===== src/rtl/mode_countdown.sv =====
// mode_countdown: loadable down-counter that drives the mode decoder's
// count input. Supports a load handshake, pause, abort and optional
// auto-reload, and flags terminal count for one cycle.

package mode_countdown_pkg;
   typedef enum logic [1:0] {
      ST_IDLE    = 2'd0,
      ST_RUN     = 2'd1,
      ST_PAUSE   = 2'd2,
      ST_EXPIRED = 2'd3
   } state_t;
endpackage

module mode_countdown
   import mode_countdown_pkg::*;
#(
   parameter int unsigned WIDTH       = 8,
   parameter bit          AUTO_RELOAD = 1'b0
) (
   input  logic             clk,
   input  logic             rst,
   input  logic             load_valid,
   input  logic [WIDTH-1:0] load_val,
   output logic             load_ready,
   input  logic             pause,
   input  logic             abort,
   output logic [WIDTH-1:0] out,
   output logic             busy,
   output logic             tc,
   output logic [1:0]       state_o
);

   state_t           r_state;
   logic [WIDTH-1:0] r_out;
   logic [WIDTH-1:0] r_reload;
   logic             r_tc;
   logic             r_busy;

   // Count FSM: priority abort > load > pause > count; outputs are registered
   // alongside the state so nothing combinational reaches the ports.
   always_ff @(posedge clk or posedge rst) begin
      if (rst) begin
         r_state  <= ST_IDLE;
         r_out    <= '0;
         r_reload <= '0;
         r_tc     <= 1'b0;
         r_busy   <= 1'b0;
      end else if (abort) begin
         r_state  <= ST_IDLE;
         r_out    <= '0;
         r_reload <= '0;
         r_tc     <= 1'b0;
         r_busy   <= 1'b0;
      end else begin
         case (r_state)
            ST_IDLE: begin
               r_tc <= 1'b0;
               if (load_valid) begin
                  r_out    <= load_val;
                  r_reload <= load_val;
                  r_busy   <= 1'b1;
                  if (load_val != '0) begin
                     r_state <= ST_RUN;
                  end else begin
                     r_state <= ST_EXPIRED;
                     r_tc    <= 1'b1;
                  end
               end
            end
            ST_RUN: begin
               if (pause) begin
                  r_state <= ST_PAUSE;
               end else if (r_out <= WIDTH'(1)) begin
                  // Terminal step; the <= guard also keeps a zero count from wrapping.
                  r_out   <= '0;
                  r_state <= ST_EXPIRED;
                  r_tc    <= 1'b1;
               end else begin
                  r_out <= r_out - WIDTH'(1);
               end
            end
            ST_PAUSE: begin
               // Resume edge does not decrement, so no count is lost or doubled.
               if (!pause) begin
                  r_state <= ST_RUN;
               end
            end
            ST_EXPIRED: begin
               r_tc <= 1'b0;
               if (AUTO_RELOAD && (r_reload != '0)) begin
                  r_out   <= r_reload;
                  r_state <= ST_RUN;
               end else begin
                  r_out   <= '0;
                  r_state <= ST_IDLE;
                  r_busy  <= 1'b0;
               end
            end
            default: begin
               r_state <= ST_IDLE;
               r_out   <= '0;
               r_tc    <= 1'b0;
               r_busy  <= 1'b0;
            end
         endcase
      end
   end

   // Output decode from registered state only.
   always_comb begin
      load_ready = (r_state == ST_IDLE);
      out        = r_out;
      busy       = r_busy;
      tc         = r_tc;
      state_o    = r_state;
   end

endmodule


===== config.mk =====
export PLATFORM = asap7
export DESIGN_NAME = mode_countdown
export DESIGN_NICKNAME = d
export VERILOG_FILES = /design/src/rtl/mode_countdown.sv
export SDC_FILE = /design/constraint.sdc
export NUM_CORES = 1
export LEC_CHECK = 0
export CORE_MARGIN = 0.75
export CORE_UTILIZATION = 55
export CORNER = TC
export CTS_BUF_LIST = BUFx4_ASAP7_75t_R BUFx8_ASAP7_75t_R BUFx16f_ASAP7_75t_R
export DETAILED_ROUTE_END_ITERATION = 12
export DONT_BUFFER_PORTS = 1
export PLACE_DENSITY = 0.84
export SLEW_MARGIN = 20
export SYNTH_ARGS = -nofsm -noshare
export SYNTH_HDL_FRONTEND = slang
export SYNTH_SLANG_ARGS = --single-unit

===== constraint.sdc =====
# times in ps, capacitances in fF
create_clock -name clk -period 270 [get_ports clk]
set_clock_uncertainty 20 [all_clocks]
set_input_delay 40.5 -clock clk [delete_from_list [all_inputs] [get_ports clk]]
set_output_delay 40.5 -clock clk [all_outputs]
set_load 1 [all_outputs]

## After elaboration in Yosys (flattened, before gate mapping)

Index checks and enable logic that the tools add are counted.

| word-level totals | value |
|---|---|
| word-level logic and storage cells | 43 |
| output and inout port bits | 13 |
| register bits after elaboration | 12 |

| cells by class | value |
|---|---|
| add/subtract/negate cells | 1 |
| mux-type cells | 21 |
| reductions and logical operators | 8 |
| eq/ne operators | 8 |
| $lt $le $gt $ge | 1 |

Operators with widths:

| operator | count |
|---|---|
| $mux W8 | 4 |
| $pmux W8 S3 | 1 |
| $mux W2 | 6 |
| $ne A3 B3 Y1 const B | 3 |
| $reduce_and A3 Y1 | 3 |
| $le A8 B1 Y1 const B | 1 |
| $pmux W2 S4 | 1 |
| $reduce_bool A8 Y1 | 1 |
| $sub A8 B1 Y8 const B | 1 |
| $mux W1 | 7 |
| $eq A2 B2 Y1 const B | 2 |
| $ne A4 B4 Y1 const B | 1 |
| $reduce_bool A4 Y1 | 1 |
| $ne A3 B2 Y1 const B | 1 |
| $pmux W1 S3 | 1 |
| $reduce_bool A3 Y1 | 1 |
| $eq A2 B1 Y1 const B | 1 |
| $logic_not A2 Y1 | 1 |
| $pmux W1 S2 | 1 |
| $reduce_and A2 Y1 | 1 |

## Logic depth before layout (Yosys ltp)

Gate-level depths: netlist of the first run.

| logic depth | value |
|---|---|
| depth in word-level cells | 5 |
| depth in mapped cells | 7 |

## Worst setup path after synthesis of the first run

No wires, ideal clock.

| timing | value |
|---|---|
| kind | reg2reg |
| start point | reg r_out[3], in the netlist out[3] |
| end point | reg r_out[1], in the netlist out[1] |
| data required time | 241.6 ps |
| slack | -2.8 ps |
| arrival time | 244.4 ps |
| stages on the path, launching flop included | 7 |
| path buffers | 1 |
| setup time | 8.4 ps |
| clock period less this slack | 272.8 ps |
| cells stage by stage | DFFASRHQNx1 > AND4x1 > AND4x2 > NOR2x2 > BUFx6f > AO32x1 > AO22x2 |

| on the way | value |
|---|---|
| word-level cells in the longest chain between the ends | 5 |

Ends and longest elaborated chain:

| what | line | source |
|---|---|---|
| from (decl) | 34 | `logic [WIDTH-1:0] r_out;` |
| from (signal assigned) | 59 | `r_out <= load_val;` |
| from (signal assigned) | 79 | `r_out <= r_out - WIDTH'(1);` |
| from (signal assigned) | 91 | `r_out <= r_reload;` |
| $le A8 B1 Y1 | 73 | `end else if (r_out <= WIDTH'(1)) begin` |
| $mux W8 | 73 |  |
| $mux W8 | 71 | `if (pause) begin` |
| $pmux W8 S3 | 55 | `case (r_state)` |
| $mux W8 | 48 | `end else if (abort) begin` |

Every way passes these cells. The select of a mux whose other input is x is not followed.
A chain may end at the register's enable or synchronous reset.

## Worst setup path after layout of the first run

| timing | value |
|---|---|
| start point | reg r_out[4], in the netlist out[4] |
| end point | reg r_out[4], in the netlist out[4] |

| on the way | value |
|---|---|
| word-level cells in the longest chain between the ends | 5 |
| elaborated cells between the ends (all ways) | 6 |
| those cells by class | 1 x add/sub; 1 x order compare; 4 x mux |

Ends and longest elaborated chain:

| what | line |
|---|---|
| $sub A8 B1 Y8 or $le A8 B1 Y1 (tied branches) | 79, 73 |
| $mux W8 (*) | 73 |
| $mux W8 (*) | 71 |
| $pmux W8 S3 (*) | 55 |
| $mux W8 (*) | 48 |

Every way passes the cells marked *; elsewhere a longest branch is shown, timed or not. The select of a mux whose other input is x is not followed.

==> results.json, run 1 <==
{
  "dr.pass1.iters": 2,
  "startpoint_type": "flop",
  "drv_cap": 0,
  "synth_ff_type": "DFFASRHQNx1",
  "clock_latency_ps": 48,
  "setup_viol": 0,
  "die_y_um": 6.15,
  "fillers": 100,
  "setup_slack_ps": 4.85,
  "netlist.area_leader.share_pct": 38.3,
  "fin_crit_sh_pct": 98.2,
  "timing.hold.ws_ps": 1.49,
  "r2r_cells": 5,
  "htreeDepth": 1,
  "placed_cell_area_um2": 13.6,
  "hpwl_um": 199,
  "fin_nets": 143,
  "initial_core_util_pct": 59.9,
  "leakagePower_nw": 10.6,
  "period_minus_slack_ps": 265,
  "drv_slew": 0,
  "grt_use_total_pct": 9.61,
  "final_core_util_pct": 77.4,
  "fmax_mhz": 3770,
  "ant_nets": 0,
  "p_per_area_mw_per_mm2": 11500,
  "drt-initial-drc-count": 10,
  "dp.cells": 139,
  "r2r_slack_ps": 5,
  "design.die.area_um2": 37.8,
  "worst_slew_pin_slew_ps": 53.8,
  "cts_tree": "built",
  "area_growth_pct": 29.4,
  "grt_max_degree": 13,
  "io_pins": 26,
  "finalInstanceArea_um2": 15.4,
  "rsz0062_at_grt": "false",
  "grt_pass1_vias": 1017,
  "vias": 1115,
  "pre_cts_slack_ps": 2.66,
  "yosysSeqAreaShare_pct": 38.3,
  "coreArea_um2": 19.8,
  "rr_endpoint": "out[4]",
  "synthArstFlopShare_pct": 100,
  "path_max_fanout": 6,
  "path_class": "flop to flop",
  "synth_top_cell_by_area": "DFFASRHQNx1",
  "die_w_um": 6.15,
  "synth.cell_area_um2": 11.9,
  "drc": 0,
  "viasPerCell": 6.97,
  "grt_pass1_wl_um": 445,
  "finalSetupTns_ps": 0,
  "drt_wl_total_um": 289,
  "final_layout_size_suffix_gt1_share_pct": 35.2,
  "crit_end": "out[4]",
  "finalHoldViolations": 0,
  "r2r-start": "out[4]",
  "syn_inst": 92,
  "slowest_stage": "DFFASRHQNx1",
  "numCtsBuffers": 3,
  "fin_cells": 160,
  "synth_most_common_cell": "INVx1",
  "max_slew_margin_pct": 83.2,
  "cts_sinks": 12,
  "clk_pin_slew_worst_paths_ps": 16,
  "cp-end-kind": "flop",
  "status": "finished, final reports clean",
  "port_buffers": 0,
  "irDropWorstVdd_v": 0.00507,
  "synth-warning-count": 1,
  "syn_avg_cell_area_um2": 0.129,
  "yosysUniqueCellTypes": 27,
  "fp-row-count": 16,
  "ys_ff_latch": 12,
  "crit_start": "out[4]",
  "place_congestion": 0.488,
  "wire_per_inst_um": 1.81,
  "cpPeakStageDelay_ps": 65,
  "grt_overflow": 0,
  "ys_top_cells_by_count": "INVx1 (16), DFFASRHQNx1 (12), AO21x1 (10), AO32x1 (7), AND3x1 (5)",
  "crit_required_ps": 294,
  "power.total_uw": 176,
  "clockBufferDepth": 2,
  "arrival_ps": 289,
  "ctsRootBufferMaster": "BUFx4",
  "hp-class": "primary input to flop",
  "num_antenna_cells": 0,
  "synth_area_leaders": "DFFASRHQNx1 (38%), AO21x1 (7.4%), AO32x1 (6.9%)",
  "worstPathCellList": "AND4x1, AND4x2, NOR2x2, AO32x1, AO22x2"
}
layout make-up:
| type | instances | area, µm² | share of cell area, % |
|---|---|---|---|
| inverter | 18 | 0.831 | 5.41 |
| multi-input combinational | 58 | 6.18 | 40.3 |
| sequential | 12 | 4.55 | 29.6 |
| tie | 12 | 0.525 | 3.42 |
| timing repair buffer | 25 | 2.03 | 13.2 |
| clock buffer | 3 | 0.306 | 1.99 |
| tap | 32 | 0.933 | 6.08 |
state kept, by name (all words and copies together) (netlist names):
| register | count |
|---|---|
| busy | 1 |
| out | 8 |
| state_o | 2 |
| tc | 1 |
power breakdown:
| group | leakage (nW) | switching, mW | total (mW) | internal (mW) |
|---|---|---|---|---|
| clock | 0.358 | 0.0164 | 0.0364 | 0.0200 |
| combinational | 8.38 | 0.0440 | 0.0824 | 0.0384 |
| sequential | 1.90 | 0.00714 | 0.0574 | 0.0502 |
cell families (layout without fill, tap and decap cells):
kind of cell | count (synthesis) | count (layout) | share of synthesized area, %
and+or+nand+nor | 23 | 24 | 18.9
AOI/OAI and AO/OA | 34 | 34 | 31.9
DFF | 12 | 12 | 38.3
other | 1 | 12 | 0.369
buffers and inverters | 22 | 46 | 10.4
worst min-delay path by stage:
stage,from,cells after the start,to
final,pause,2,state_o[1]
after global routing,pause,2,state_o[1]
after CTS,pause,2,state_o[1]
after detailed placement,rst,1,busy
after global placement,rst,1,busy
after floorplan,rst,1,busy
timing repair:
item                                   in CTS  in global routing
endpoints found under the hold margin      23                  0
setup endpoints to repair                   0                  8
resized for setup                           0                  1
setup buffers                               0                  2
hold buffers                               15                  0
layer usage:
metal | GRT usage [%] | wire (µm) | up-vias
M7 | 0 | 0 | -
M6 | 0 | 0 | 0
M5 | 3.22 | 21 | 0
M4 | 2.74 | 34 | 32
M3 | 20.8 | 145 | 118
M2 | 19.8 | 87 | 568
M1 | - | - | 397
critical path, delay by kind of cell, from the launching register on:
| family | cells | cell delay [ps] |
|---|---|---|
| DFF | 1 | 65 |
| and+or+nand+nor | 3 | 112 |
| AOI/OAI and AO/OA | 2 | 63 |
placed cells by master, fill, tap and decap left out:
master        n
INVx1        16
OA21x2        4
AND3x1        5
NOR2x2        2
OR5x1         1
OR4x1         2
AND4x2        1
BUFx6f        1
AND2x2        2
OAI21x1       2
AND4x1        3
OR3x2         1
AO221x1       1
AOI21x1       4
INVx3         1
NAND2x1       3
TIEHIx1      12
BUFx3         9
AO22x2        4
OA211x2       1
AO21x1       10
DFFASRHQNx1  12
AO32x1        7
INVx2         1
BUFx4         3
OAI22x1       1
OR3x1         3
BUFx2        15
AND5x1        1
Power figures use the tool's default switching activity.
==> run 2: changes to the inputs <==
--- a/config.mk
+++ b/config.mk
@@ -9,6 +9,7 @@
 export CORE_UTILIZATION = 55
 export CORNER = TC
 export CTS_BUF_LIST = BUFx4_ASAP7_75t_R BUFx8_ASAP7_75t_R BUFx16f_ASAP7_75t_R
+export CTS_CLUSTER_SIZE = 24
 export DETAILED_ROUTE_END_ITERATION = 12
 export DONT_BUFFER_PORTS = 1
 export PLACE_DENSITY = 0.84
==> constraint.sdc (replaced) <==
# times in ps, capacitances in fF
create_clock -name clk -period 270 [get_ports clk]
set_clock_uncertainty 20 [all_clocks]
set_input_delay 40.5 -clock clk [delete_from_list [all_inputs] [get_ports clk]]
set_output_delay 40.5 -clock clk [all_outputs]
set_load 2 [all_outputs]
==> run 2 against run 1 <==
Against the previous run: the run now ends with negative hold slack unresolved; clock power hardly changed; total power down 0.60%; fmax rose by 0.73%; sequential share of layout area up 0.34 points; global-route usage rose by 0.071 points; sequential cell count is the same; critical path depth stayed put; worst setup slack improved by 1.9 ps; sequential power is 3% higher; routed wire length shrank 9.0%; register-to-register slack better by 2 ps; highest routed layer unchanged.
==> results.json, run 2 (same netlist as run 1, synthesis figures left out) <==
{
  "ctsRootBufferMaster": "BUFx4",
  "drv_cap": 0,
  "ant_nets": 0,
  "r2r_cells": 5,
  "final_core_util_pct": 76.5,
  "coreArea_um2": 19.8,
  "final_layout_size_suffix_gt1_share_pct": 35.4,
  "port_buffers": 0,
  "clockBufferDepth": 2,
  "clk_pin_slew_worst_paths_ps": 16,
  "r2r_slack_ps": 7,
  "num_antenna_cells": 0,
  "hold_depth": 3,
  "r2r-start": "out[4]",
  "violations": "negative hold slack",
  "die_y_um": 6.15,
  "arrival_ps": 287,
  "drt-initial-drc-count": 23,
  "largest_reg_flops": 8,
  "finalSetupTns_ps": 0,
  "fin_crit_sh_pct": 97.5,
  "cp-end-kind": "flop",
  "layout_commonest_cell": "INVx1",
  "cts_tree": "built",
  "grt_pass1_wl_um": 435,
  "rr_endpoint": "out[4]",
  "die_w_um": 6.15,
  "drc": 0,
  "design.die.area_um2": 37.8,
  "worstPathCellList": "AND4x1, AND4x2, NOR2x2, AO32x1, AO22x2",
  "numCtsBuffers": 3,
  "grt_pass1_vias": 1008,
  "hpwl_um": 197,
  "grt_max_degree": 13,
  "dr.pass1.iters": 3,
  "p_per_area_mw_per_mm2": 11500,
  "fmax_mhz": 3800,
  "place_congestion": 0.515,
  "fp-row-count": 16,
  "sw_frac_of_total_pct": 38.8,
  "rsz0062_at_grt": "false",
  "timing.hold.ws_ps": -0.479,
  "status": "complete, but fails checks",
  "hp-class": "primary input to flop",
  "slowest_stage": "DFFASRHQNx1",
  "wire_per_inst_um": 1.65,
  "startpoint_type": "flop",
  "path_class": "flop to flop",
  "vias": 1063,
  "intPower_uw": 107,
  "power_switching_uw": 68.0,
  "setup_viol": 0,
  "cts_sinks": 12,
  "area_growth_pct": 27.9,
  "grt_use_total_pct": 9.68,
  "finalHoldViolations": 1,
  "fin_nets": 142,
  "path_max_fanout": 12,
  "final_cell_mix": "INVx1 (16), BUFx2 (14), DFFASRHQNx1 (12), TIEHIx1 (12), BUFx3 (11)",
  "period_minus_slack_ps": 263,
  "max_slew_margin_pct": 78.3,
  "grt_overflow": 0,
  "initial_core_util_pct": 59.9,
  "crit_required_ps": 294,
  "drv_slew": 0,
  "viasPerCell": 6.69,
  "pwr-share-seq_pct": 33.7,
  "p_comb_share_pct": 45.7,
  "pwr-share-clk_pct": 20.6,
  "cpPeakStageDelay_ps": 63,
  "worst_slew_pin_slew_ps": 69.3,
  "leakagePower_nw": 10.5,
  "irDropWorstVdd_v": 0.00466,
  "min_to": "tc",
  "htreeDepth": 1,
  "drt_wl_total_um": 263,
  "hp-start": "abort",
  "clock_latency_ps": 48,
  "io_pins": 26
}
[run 2: cell types whose count changed in the layout (fill, tap and decap cells not counted), sizes merged]
cell / before / now
NOR2: 2 / 1
[run 2: repair_timing]
action	in CTS	in global routing
endpoints found under the setup margin	0	1
setup buffers	0	0
resized for setup	0	1
hold buffers	13	1
endpoints found under the hold margin	21	1
[run 2: critical path, delay by kind of cell, from the launching register on]
kind	cells	cell delay (ps)
and+or+nand+nor	3	113
AOI/OAI and AO/OA	2	62
DFF	1	63
[run 2: how the worst max path moves through the flow]
| stage | start | to | slack [ps] |
|---|---|---|---|
| floorplan | out[3] | out[4] | -0.6 |
| global placement | load_val[7] | tc | 7 |
| detailed placement | load_val[7] | tc | 7 |
| CTS | state_o[1] | out[0] | 4 |
| global route | out[4] | out[4] | 1 |
| finish | out[4] | out[4] | 7 |
[run 2: cell type report]
class,instances,area [µm²]
tie,12,0.525
multi-input combinational,57,6.05
inverter,18,0.831
clock buffer,3,0.306
sequential,12,4.55
timing repair buffer,25,1.98
fill,91,4.65
tap,32,0.933
[run 2: power by group through the flow]
stage	Combinational [mW]	Sequential [mW]	Clock (mW)
2_1_floorplan	0.0625	0.0584	0
3_3_place_gp	0.0741	0.0598	0
3_5_place_dp	0.0753	0.0598	0
4_1_cts	0.0794	0.0589	0.0362
5_1_grt	0.0842	0.0598	0.0380
6_report	0.0800	0.0590	0.0361
[run 2: stage by stage]
stage	worst slack (ps)	area, µm²	total power, mW	cells	hold WS [ps]
after floorplan	-0.625	12.3	0.121	103	24.1
after global placement	7.30	13.8	0.134	142	29.7
after detailed placement	6.74	13.8	0.135	142	29.9
after CTS	3.99	15.1	0.174	158	0.155
after global routing	1.37	15.2	0.182	159	0.440
final	6.76	15.2	0.175	159	-0.479
[run 2: routing by layer]
layer	wire [µm]	vias up	track usage, %
M1	-	394	-
M5	20	0	4.34
M4	32	23	2.38
M3	126	96	18.8
M2	83	550	22.1
M6	0	0	0
M7	0	-	0
